### src/rtl/regression_stream_ctrl.sv
// rtl/regression_stream_ctrl.sv - streams stored (X, Y) samples into the error checker and sums returned E
module regression_stream_ctrl #(
    parameter int WIDTH = 20,
    parameter int DEPTH = 16,
    parameter int AW    = 4
) (
    input  logic                  clk,
    input  logic                  reset,
    input  logic                  wr_en,
    input  logic [AW-1:0]         wr_addr,
    input  logic [WIDTH-1:0]      wr_x,
    input  logic [WIDTH-1:0]      wr_y,
    input  logic [WIDTH-1:0]      b0_in,
    input  logic [WIDTH-1:0]      b1_in,
    input  logic                  start,
    input  logic [AW:0]           count,
    output logic [WIDTH-1:0]      X,
    output logic [WIDTH-1:0]      Y,
    output logic [WIDTH-1:0]      B0,
    output logic [WIDTH-1:0]      B1,
    output logic                  en2,
    output logic                  ld_er,
    input  logic [WIDTH-1:0]      E,
    output logic                  err_valid,
    output logic [WIDTH+AW-1:0]   sum_e,
    output logic                  busy,
    output logic                  done
);

    localparam logic [2:0] S_IDLE   = 3'd0;
    localparam logic [2:0] S_CLEAR  = 3'd1;
    localparam logic [2:0] S_STREAM = 3'd2;
    localparam logic [2:0] S_FLUSH0 = 3'd3;
    localparam logic [2:0] S_FLUSH1 = 3'd4;
    localparam logic [2:0] S_DONE   = 3'd5;

    logic [2:0]       state;
    logic [AW-1:0]    idx;
    logic [AW:0]      n_reg;
    logic [AW:0]      n_clamped;
    logic             p1;
    logic             p2;
    logic             last_sample;
    logic [WIDTH-1:0] x_hold;
    logic [WIDTH-1:0] y_hold;
    logic [WIDTH-1:0] mem_x [DEPTH];
    logic [WIDTH-1:0] mem_y [DEPTH];

    assign n_clamped   = (count > (AW+1)'(DEPTH)) ? (AW+1)'(DEPTH) : count;
    assign last_sample = ({1'b0, idx} == n_reg - 1'b1);

    assign busy      = (state == S_CLEAR) || (state == S_STREAM) ||
                       (state == S_FLUSH0) || (state == S_FLUSH1);
    assign en2       = (state == S_STREAM) || (state == S_FLUSH0);
    assign ld_er     = (state == S_CLEAR);
    assign done      = (state == S_DONE);
    // p2 can be left set by the previous pass, so qualify it with the streaming states only
    assign err_valid = p2 && ((state == S_STREAM) || (state == S_FLUSH0) || (state == S_FLUSH1));

    // Outside STREAM the last presented sample is held (reset clears it to zero)
    assign X  = (state == S_STREAM) ? mem_x[idx] : x_hold;
    assign Y  = (state == S_STREAM) ? mem_y[idx] : y_hold;

    // Sample memory is deliberately not reset so a pass can be rerun after an abort
    always_ff @(posedge clk) begin
        if (wr_en && !busy) begin
            mem_x[wr_addr] <= wr_x;
            mem_y[wr_addr] <= wr_y;
        end
    end

    always_ff @(posedge clk) begin
        if (reset) begin
            state  <= S_IDLE;
            idx    <= '0;
            n_reg  <= '0;
            p1     <= 1'b0;
            p2     <= 1'b0;
            x_hold <= '0;
            y_hold <= '0;
            B0     <= '0;
            B1     <= '0;
            sum_e  <= '0;
        end else begin
            if (en2) begin
                p1 <= (state == S_STREAM);
                p2 <= p1;
            end
            if (err_valid) begin
                sum_e <= sum_e + {{AW{1'b0}}, E};
            end
            case (state)
                S_IDLE: begin
                    if (start) begin
                        if (n_clamped != '0) begin
                            B0    <= b0_in;
                            B1    <= b1_in;
                            n_reg <= n_clamped;
                            state <= S_CLEAR;
                        end else begin
                            sum_e <= '0;
                            state <= S_DONE;
                        end
                    end
                end
                S_CLEAR: begin
                    sum_e <= '0;
                    idx   <= '0;
                    p1    <= 1'b0;
                    p2    <= 1'b0;
                    state <= S_STREAM;
                end
                S_STREAM: begin
                    idx    <= idx + 1'b1;
                    x_hold <= mem_x[idx];
                    y_hold <= mem_y[idx];
                    if (last_sample) begin
                        state <= S_FLUSH0;
                    end
                end
                S_FLUSH0: state <= S_FLUSH1;
                S_FLUSH1: state <= S_DONE;
                S_DONE:   state <= S_IDLE;
                default:  state <= S_IDLE;
            endcase
        end
    end

endmodule

### config.mk
export PLATFORM = asap7
export DESIGN_NAME = regression_stream_ctrl
export DESIGN_NICKNAME = d
export VERILOG_FILES = /design/src/rtl/regression_stream_ctrl.sv
export SDC_FILE = /design/constraint.sdc
export NUM_CORES = 1
export LEC_CHECK = 0
export ABC_AREA = 1
export BUFFER_PORTS_ARGS = -buffer_cell BUFx2_ASAP7_75t_R
export CORE_MARGIN = 1.5
export CORE_UTILIZATION = 35
export CORNER = TC
export CTS_CLUSTER_DIAMETER = 20
export DETAILED_ROUTE_END_ITERATION = 16
export HOLD_SLACK_MARGIN = 6.0
export PLACE_DENSITY = 0.52
export SYNTH_ARGS = -nofsm -noshare
export SYNTH_HDL_FRONTEND = slang
export SYNTH_SLANG_ARGS = --single-unit
### constraint.sdc
# times in ps, capacitances in fF
create_clock -name clk -period 440 [get_ports clk]
set_input_delay 66 -clock clk [delete_from_list [all_inputs] [get_ports clk]]
set_output_delay 66 -clock clk [all_outputs]
set_load 5 [all_outputs]
==> results of run 1 <==
==> cells in the final DEF, fill, tap and decap left out, types with 39 or more instances in the layout <==
cell	instances
AO21x1	819
DFFHQNx1	758
NAND2x1	731
OA21x2	650
BUFx2	349
AOI21x1	211
INVx1	129
BUFx3	107
NOR2x1	98
OAI21x1	89
BUFx6f	63
AND2x2	57
BUFx16f	49
AND2x4	39
==> worst max path at each step <==
stage,end,slack (ps)
after global placement,Y[16],25
after global routing,Y[7],-75
final,Y[7],-58
after CTS,Y[1],-60
after floorplan,sum_e[18],115
after detailed placement,Y[16],25
==> logic make-up after synthesis <==
group / Yosys count / synth area share (%)
AO/OA/AOI/OAI: 1779 / 32.7
XOR/XNOR: 48 / 1.44
adder cells (fa/ha/maj): 1 / 0.0383
buffers and inverters: 477 / 7.31
flip-flops: 762 / 41.6
AND/OR/NAND/NOR: 982 / 16.9
==> cell type report <==
| type | count | area share [%] |
|---|---|---|
| Multi-Input combinational cell | 2810 | 46.1 |
| Inverter | 136 | 1.13 |
| Clock inverter | 5 | 0.136 |
| Tap cell | 361 | 1.78 |
| Clock buffer | 79 | 3.17 |
| Timing Repair inverter | 5 | 0.151 |
| Sequential cell | 762 | 37.7 |
| Timing Repair Buffer | 568 | 9.83 |
==> metrics by stage <==
stage          power [mW]  instance area [sq um]  util, %  hold WS [ps]  setup TNS [ps]
5_1_grt              8.22                    590     38.9          7.61           -2768
6_report             7.99                    590     38.9          15.8           -1968
4_1_cts              7.96                    584     38.5          6.05           -2220
3_3_place_gp         6.21                    541     35.7          52.5               0
3_5_place_dp         6.21                    541     35.7          53.1               0
2_1_floorplan        5.93                    534        -          51.4               0
==> power groups by stage <==
| stage | logic [mW] | registers [mW] | clock network [mW] |
|---|---|---|---|
| 3_5_place_dp | 2.40 | 3.81 | 0 |
| 5_1_grt | 2.72 | 3.78 | 1.72 |
| 6_report | 2.60 | 3.74 | 1.64 |
| 3_3_place_gp | 2.39 | 3.82 | 0 |
| 2_1_floorplan | 2.17 | 3.77 | 0 |
| 4_1_cts | 2.56 | 3.74 | 1.66 |
==> repair_timing <==
action	CTS	global route
hold buffers	153	0
setup buffers	23	25
hold endpoints to repair	582	0
pin swaps	41	41
resized for setup	135	53
cloned	29	15
setup endpoints to repair	40	40
==> metal layers <==
metal	global-route usage, %	up-vias
M7	0	-
M6	0	0
M5	1.36	2
M4	1.57	156
M3	17.7	1582
M2	23.5	21490
M1	-	14092
==> worst register-to-register path: stages, from the launching register on <==
cell,delay [ps]
DFFHQNx1,67
INVx2,20
NAND2x1,17
OA21x2,33
AND3x4,37
AND3x4,45
NAND2x2,15
BUFx10,33
NAND2x1,83
OA21x2,27
==> qor.txt, run 1 <==
Htree depth: 2
Crit path launch type: register
Outcome: finished with violations
# rows: 144
Synthesized area: 534 sq um
Uppermost layer routed: M6
Max clock buf depth: 3
Routed wire length: 14100 um
Worst vdd ir: 0.00380 V
CTS tree: built
Ys async rst share: 0%
Count of final setup violators: 40
Final antenna-violating net count: 0
I/O pin count: 222
CP Class: reg2out
WL M2: 6390 um
Hold Fails Final Rpt: 0
Yosys warning total: 1
Synth Flop Type: DFFHQNx1
Post-Layout Cell Count: 4726
Yosys top cell area share: 41.6%
Vias in the first global route: 32191
# fillers: 7218
Cell with the most instances after synthesis: AO21x1
Failing checks: negative setup slack
Worst setup EP type: output pin
Reg2Reg Depth: 9
M4 wire len: 969 um
Iter 0 DRT Violations: 462
Tcrit/Tclk final: 113%
Power Internal: 5.70 mW
Critical path arrival: 432 ps
Routed via count: 37322
Global-route wire length before repair: 20000 um
Layout cell share with drive strength beyond 1: 34.1%
Net Switching: 2.28 mW
ANT cells: 0
Die W: 42.0 um
Register area share after synthesis: 41.6%
HP Class: in2reg
Top delay family on crit path: buffers and inverters
RSZ-0062 raised after global routing: true
Syn-to-layout area delta: 10.6%
Tot GR Track Use: 9.07%
Via-to-Cell Ratio: 7.90
Largest registers: mem_x: 320 flops, mem_y: 320 flops, sum_e: 24 flops
Dpl cells: 4398
Pre-CTS WS: 24.6 ps
Leak pwr: 578 nW
Port bufs: 221
DRC: 0
Core box area: 1520 sq um
Top post-synthesis cells by area: DFFHQNx1, AO21x1, OA21x2, NAND2x1, AOI21x1
Sequential cell area: 222 sq um
Register-to-register setup slack: 47 ps
Worst-path cell chain: BUFx12f > BUFx12f > BUFx10 > AO21x1 > AO21x1 > AO21x1 > AOI21x1 > NOR2x1 > AOI21x1 > BUFx3
Slew @ Worst Pin: 197 ps
Avg WL per Cell: 2.98 um
Buffers and inverters on the worst path: 4
Critical Path RT: 374 ps
Grt ovf: 0
Post-synth top area cell: DFFHQNx1
Max-capacitance violation count: 0
Area of the multi-input gates: 272 sq um
Final Max Slew Viols: 0
Largest net degree at the start of global routing: 88
Max Clock Freq: 2010 MHz
Insertion delay to the later sink of the worst-skew pair: 108 ps
Crit-path most repeated cell: AO21x1
Crit-path max FO: 9
Initial Util: 35.2%
Fin crit period: 498 ps
Num CTS Buffers: 45
Reg-to-Reg Start: state[1]
Clock Tree Root: BUFx8
WL M3: 6460 um
Nets: 4442
DP HPWL: 7680 um
Fin Clk Skew: 10.6 ps
Initial DRT Pass Iterations: 4
Logic pwr share: 32.6%
Mapped Cells: 4049
Cell area power density: 13500 nW/um^2
Hold Startpoint: wr_x[15]
Die extent in y: 42.0 um
CP peak stage delay: 75 ps
Post-synth top cells: AO21x1, DFFHQNx1, NAND2x1
GPL Wtd Cong: 0.543
CP Depth: 10
Max_slew headroom: 38.3%
Yosys cell types: 36
Sw frac: 28.6%
FF-to-FF End: mem_y[4][10]
Worst-case hold path end point: mem_x[15][15]
Fin worst setup slack: -58.3 ps
WHS Path Cells: 2
Post-Syn Nets: 4163
Seq pwr share: 46.9%
#FFs+latches synth: 762
Synthesized area per cell: 0.132 sq um
Clock Power Share: 20.6%
Full die area: 1770 sq um
Clock Sinks: 762
Max stage delay cell, worst path: DFFHQNx3
CTS clk-pin slew, worst paths: 18 ps
Note: power is estimated with default switching activity, not from simulation.
==> run 2: changes to the inputs <==
==> constraint.sdc (replaced) <==
# times in ps, capacitances in fF
create_clock -name clk -period 530 [get_ports clk]
set_input_delay 79.5 -clock clk [delete_from_list [all_inputs] [get_ports clk]]
set_output_delay 79.5 -clock clk [all_outputs]
set_load 5 [all_outputs]
==> run 2 against run 1 <==
The run now ends clean. Final cell count down 3.0%. Largest cell class unchanged. Clock skew up 0.74 ps. Hold slack better by 1.2 ps. Combinational power down 20%. Sequential cell count unchanged. Largest power group unchanged. Via count down 2.3%. Die area unchanged.
==> qor.txt, run 2 (same netlist as run 1, synthesis figures left out) <==
Commonest non-fill, non-tap cell in the layout: AO21x1
Hold Fails Final Rpt: 0 (unchanged)
Pre-CTS WS: 93.1 ps (+68.5 ps)
Count of final setup violators: 0 (-100%)
Crit-path max FO: 27 (+18)
Max_slew headroom: 39.7% (+1.4 points)
Post-Layout Cell Count: 4583 (-3.0%)
# rows: 144 (unchanged)
Leak pwr: 549 nW (-5.0%)
Outcome: completed
Cell area power density: 11400 nW/um^2 (-15%)
Design area: 576 sq um (-2.5%)
Initial DRT Pass Iterations: 4 (unchanged)
Port bufs: 221 (unchanged)
Sequential cell area: 222 sq um (unchanged)
CP peak stage delay: 71 ps (-4 ps)
HP Class: in2reg
ANT cells: 0 (unchanged)
Grt ovf: 0 (unchanged)
Core box area: 1520 sq um (unchanged)
Clock Power Share: 21.4% (+0.8 points)
Crit-path most repeated cell: AO21x1
Clock Sinks: 762 (unchanged)
Most frequent cells in the layout: AO21x1, DFFHQNx1, NAND2x1
Dpl cells: 4365 (-0.75%)
Final Max Slew Viols: 0 (unchanged)
Num CTS Buffers: 45 (unchanged)
Initial Util: 35.2% (unchanged)
Global-route wire length before repair: 19100 um (-4.1%)
# fillers: 7136 (-1.1%)
Vias in the first global route: 31512 (-2.1%)
Fin util: 38.0% (-0.96 points)
Iter 0 DRT Violations: 549 (+19%)
Power Internal: 4.71 mW (-18%)
CTS clk-pin slew, worst paths: 20 ps (+3 ps)
Max clock buf depth: 3 (unchanged)
WHS Path Cells: 2 (unchanged)
Slew @ Worst Pin: 193 ps (-4.36 ps)
I/O pin count: 222 (unchanged)
DP HPWL: 7500 um (-2.3%)
Reg2Reg Depth: 9 (unchanged)
Hold Slack: 17.0 ps (+1.23 ps)
Nets: 4300 (-3.2%)
DP Area: 538 sq um (-0.71%)
Worst-path cell chain: BUFx6f > INVx13 > BUFx12f > AO21x1 > AO21x1 > AO21x1 > AOI21x1 > NOR2x1 > AOI21x1 > BUFx3
Routed via count: 36468 (-2.3%)
Final antenna-violating net count: 0 (unchanged)
Area of the multi-input gates: 272 sq um (unchanged)
Htree depth: 2 (unchanged)
Sw frac: 28.6% (about the same)
Hold Startpoint: wr_x[9]
Full die area: 1770 sq um (unchanged)
Largest net degree at the start of global routing: 118 (+34%)
Insertion delay to the later sink of the worst-skew pair: 107 ps (about the same)
CP Class: reg2out
Max-capacitance violation count: 0 (unchanged)
Max Clock Freq: 1940 MHz
Die W: 42.0 um (unchanged)
Layout cell share with drive strength beyond 1: 31.9% (-2.2 points)
Seq pwr share: 47.1% (+0.2 points)
Largest registers: mem_x: 320 flops, mem_y: 320 flops, sum_e: 24 flops
RSZ-0062 raised after global routing: true
Critical path arrival: 436 ps (+4 ps)
Crit path launch type: register
Worst vdd ir: 0.00313 V (-18%)
Clock Tree Root: BUFx8
Max stage delay cell, worst path: DFFHQNx3
Fin worst setup slack: 14.2 ps (+72.4 ps)
Critical Path RT: 451 ps (+77 ps)
Worst setup EP type: output pin
Logic pwr share: 31.5% (-1.1 points)
Avg WL per Cell: 2.98 um (+0.19%)
Net Switching: 1.88 mW (-17%)
Die extent in y: 42.0 um (unchanged)
Fin Clk Skew: 11.3 ps (+0.735 ps)
Syn-to-layout area delta: 7.90%
GPL Wtd Cong: 0.546 (+0.61%)
Tcrit/Tclk final: 97.3%
Tot GR Track Use: 8.63% (-0.44 points)
Reg-to-Reg Start: state[1]
Fin crit period: 516 ps
Via-to-Cell Ratio: 7.96 (+0.76%)
CTS tree: built
Routed wire length: 13700 um (-2.8%)
DRC: 0 (unchanged)
run 2: cell types whose count changed in the layout (fill, tap and decap cells not counted), sizes merged:
cell | before | now
CKINVDC | 3 | 4
BUF | 647 | 503
run 2: power by group through the flow:
stage	clock [mW]	combinational (mW)	sequential, mW
6_report	1.41	2.08	3.10
5_1_grt	1.48	2.17	3.14
4_1_cts	1.43	2.02	3.11
3_5_place_dp	0	1.98	3.16
3_3_place_gp	0	1.97	3.17
2_1_floorplan	0	1.80	3.13
run 2: cell type report:
cell class / instances / share of cell area, %
timing repair inverter: 3 / 0.0912
sequential: 762 / 38.6
clock inverter: 8 / 0.263
tap: 361 / 1.83
multi-input combinational: 2810 / 47.3
timing repair buffer: 428 / 7.44
clock buffer: 75 / 3.34
inverter: 136 / 1.12
run 2: worst max-delay path: cells and delay by family, from the launching register on:
family / cells / cell delay (ps)
compound gates: 5 / 111
buf+inv: 4 / 102
flops: 1 / 71
simple gates: 1 / 25
run 2: worst paths after layout:
kind | slack [ps] | end
worst max-delay path | 14 | Y[16]
worst min-delay path | 17 | mem_x[3][9]
worst max register to register | 82 | mem_y[13][1]
worst min register to register | 52 | B0[0]
run 2: through the flow:
step | total power [mW] | setup TNS [ps]
final | 6.59 | 0
after global routing | 6.79 | -79.2
after CTS | 6.56 | 0
after detailed placement | 5.14 | 0
after global placement | 5.14 | 0
after floorplan | 4.93 | 0
run 2: layer usage:
metal	vias to the layer above	GRT usage, %	wire length (um)
M1	13807	-	-
M2	20918	22.0	6140
M3	1577	16.8	6270
M4	164	1.63	957
M5	2	1.57	309
M6	0	0	0
M7	-	0	0
run 2: timing repair:
item                                    CTS  global route
hold buffers                             90             0
pin swaps                                 0            25
setup buffers                            10            12
endpoints found under the hold margin    46             0
gates cloned                              4            19
gates resized for setup                  31            84
endpoints found under the setup margin   40            40
==> run 3: changes to the inputs <==
--- a/config.mk
+++ b/config.mk
@@ -10,6 +10,7 @@
 export CORE_MARGIN = 1.5
 export CORE_UTILIZATION = 35
 export CORNER = TC
+export CTS_BUF_LIST = BUFx16f_ASAP7_75t_R
 export CTS_CLUSTER_DIAMETER = 20
 export DETAILED_ROUTE_END_ITERATION = 16
 export HOLD_SLACK_MARGIN = 6.0
==> run 3 against run 2 <==
The run now ends with negative setup slack unresolved. Non-clock buffer count down 82. Cell area down 2.3%. Hold slack better by 0.85 ps. Combinational power down 3%. Core utilization down 0.87 points. First-iteration DRC count down 4.6%. Register-to-register slack worse by 5 ps. Setup slack worse by 56 ps. Sequential power about the same. Power down 2.3%. Sequential cell count unchanged.
==> qor.txt, run 3 (same netlist as run 1, synthesis figures left out) <==
Outcome: finished with violations
Failing checks: negative setup slack
ANT cells: 0 (unchanged)
Via-to-Cell Ratio: 7.93 (-0.37%)
Crit-path most repeated cell: AO21x1
Clock Tree Root: BUFx16f
Initial DRT Pass Iterations: 4 (unchanged)
Clock Sinks: 762 (unchanged)
Routed wire length: 13100 um (-4.4%)
Slew @ Worst Pin: 317 ps (+124 ps)
Fin crit period: 572 ps (+55.9 ps)
WL M2: 5940 um (-3.2%)
Grt ovf: 0 (unchanged)
Routed via count: 35666 (-2.2%)
# rows: 144 (unchanged)
Hold Startpoint: count[3]
Critical Path RT: 451 ps (about the same)
WL M3: 5960 um (-4.9%)
Avg WL per Cell: 2.90 um (-2.7%)
Tcrit/Tclk final: 108% (+11 points)
Hold Slack: 17.9 ps (+0.849 ps)
Sw frac: 29.1% (+0.46 points)
Insertion delay to the later sink of the worst-skew pair: 90 ps (-17 ps)
Hold Fails Final Rpt: 0 (unchanged)
Max_slew headroom: 1.06% (-39 points)
Cell area power density: 11400 nW/um^2 (about the same)
Max clock buf depth: 3 (unchanged)
Commonest non-fill, non-tap cell in the layout: AO21x1
Max stage delay cell, worst path: DFFHQNx3
DP Area: 538 sq um (unchanged)
Tot GR Track Use: 8.54% (-0.096 points)
Leak pwr: 522 nW (-4.8%)
Full die area: 1770 sq um (unchanged)
Power Internal: 4.57 mW (-3.0%)
Final Max Slew Viols: 0 (unchanged)
Fin worst setup slack: -41.7 ps (-55.9 ps)
Worst setup EP type: output pin
Net Switching: 1.87 mW (-0.75%)
Clock Power Share: 20.5% (-0.9 points)
Global-route wire length before repair: 18900 um (-1.0%)
Port bufs: 221 (unchanged)
Design area: 563 sq um (-2.3%)
Crit path launch type: register
Dpl cells: 4365 (unchanged)
Vias in the first global route: 31198 (-1.0%)
Die W: 42.0 um (unchanged)
Max Clock Freq: 1750 MHz (-9.8%)
RSZ-0062 raised after global routing: true
Crit-path max FO: 117 (+330%)
Reg-to-Reg Start: state[1]
CP peak stage delay: 77 ps (+6 ps)
Die extent in y: 42.0 um (unchanged)
DP HPWL: 7500 um (unchanged)
Logic pwr share: 31.2% (-0.3 points)
Fin Clk Skew: 11.0 ps (-0.295 ps)
Top delay family on crit path: compound AO/OA/AOI/OAI gates
Critical path arrival: 492 ps (+56 ps)
Syn-to-layout area delta: 5.44%
Core box area: 1520 sq um (unchanged)
Count of final setup violators: 10 (+10)
Post-Layout Cell Count: 4499 (-1.8%)
DRC: 0 (unchanged)
M4 wire len: 850 um (-11%)
Htree depth: 2 (unchanged)
Iter 0 DRT Violations: 524 (-4.6%)
Num CTS Buffers: 45 (unchanged)
Buffers and inverters on the worst path: 2 (-2)
Max-capacitance violation count: 0 (unchanged)
I/O pin count: 222 (unchanged)
Largest net degree at the start of global routing: 161 (+36%)
Nets: 4216 (-2.0%)
Largest registers: mem_x: 320 flops, mem_y: 320 flops, sum_e: 24 flops
Final antenna-violating net count: 0 (unchanged)
Most frequent cells in the layout: AO21x1, DFFHQNx1, NAND2x1
Worst vdd ir: 0.00287 V (-8.4%)
Worst-path cell chain: BUFx10 > AO21x1 > AO21x1 > AO21x1 > AOI21x1 > NOR2x1 > AOI21x1 > BUFx2
CTS tree: built
Layout cell share with drive strength beyond 1: 30.4% (-1.5 points)
Initial Util: 35.2% (unchanged)
HP Class: in2reg
GPL Wtd Cong: 0.546 (unchanged)
CP Class: reg2out
CTS clk-pin slew, worst paths: 16 ps (-4 ps)
Seq pwr share: 48.3% (+1.2 points)
## run 3: power by group through the flow
stage | Sequential [mW] | Clock [mW] | Combinational [mW]
after floorplan | 3.13 | 0 | 1.80
after global placement | 3.17 | 0 | 1.97
after detailed placement | 3.16 | 0 | 1.98
after CTS | 3.11 | 1.34 | 2.01
after global routing | 3.14 | 1.39 | 2.11
final | 3.11 | 1.32 | 2.01
## run 3: worst paths after layout
path                       end  slack (ps)  cells past startpoint
setup / recovery          X[2]         -42                      8
hold / removal        n_reg[3]          18                      3
setup reg to reg  mem_y[13][7]          77                      9
hold reg to reg          B0[0]          52                      1
## run 3: repair_timing
action | 4_1_cts | 5_1_grt
setup endpoints to repair | 29 | 26
hold endpoints to repair | 40 | 0
resized for setup | 21 | 17
cloned | 2 | 3
pin swaps | 0 | 3
setup buffers | 3 | 3
hold buffers | 40 | 0
## run 3: routing by layer
layer / vias to the layer above / track usage [%] / share of wire (%)
M5: 2 / 1.55 / 2.4
M3: 1358 / 16.6 / 46
M2: 20503 / 21.7 / 45
M1: 13639 / - / -
M6: 0 / 0 / 0
M7: - / 0 / 0
M4: 164 / 1.67 / 6.5
## run 3: metrics by stage
stage / total power, mW / TNS [ps] / util (%) / worst slack [ps]
final: 6.44 / -268 / 37.1 / -41.7
after global routing: 6.63 / -9.67 / 37.1 / -3.13
after CTS: 6.46 / 0 / 37.0 / 0.737
after detailed placement: 5.14 / 0 / 35.5 / 93.1
after global placement: 5.14 / 0 / 35.5 / 93.1
after floorplan: 4.93 / 0 / - / 195
## run 3: area by class of cell
| class | count | area, sq um |
|---|---|---|
| clock buffers | 50 | 16.0 |
| well taps | 361 | 10.5 |
| repair inverters | 1 | 0.117 |
| multi-input cells | 2810 | 272 |
| flip-flops and latches | 762 | 222 |
| fillers | 7151 | 953 |
| clock inverters | 33 | 2.89 |
| repair buffers | 346 | 31.9 |
| inverters | 136 | 6.43 |
## run 3: worst min-delay path, cell delays in order
cell and delay [ps]:
BUFx2 17, NAND2x1 13, AOI21x1 10
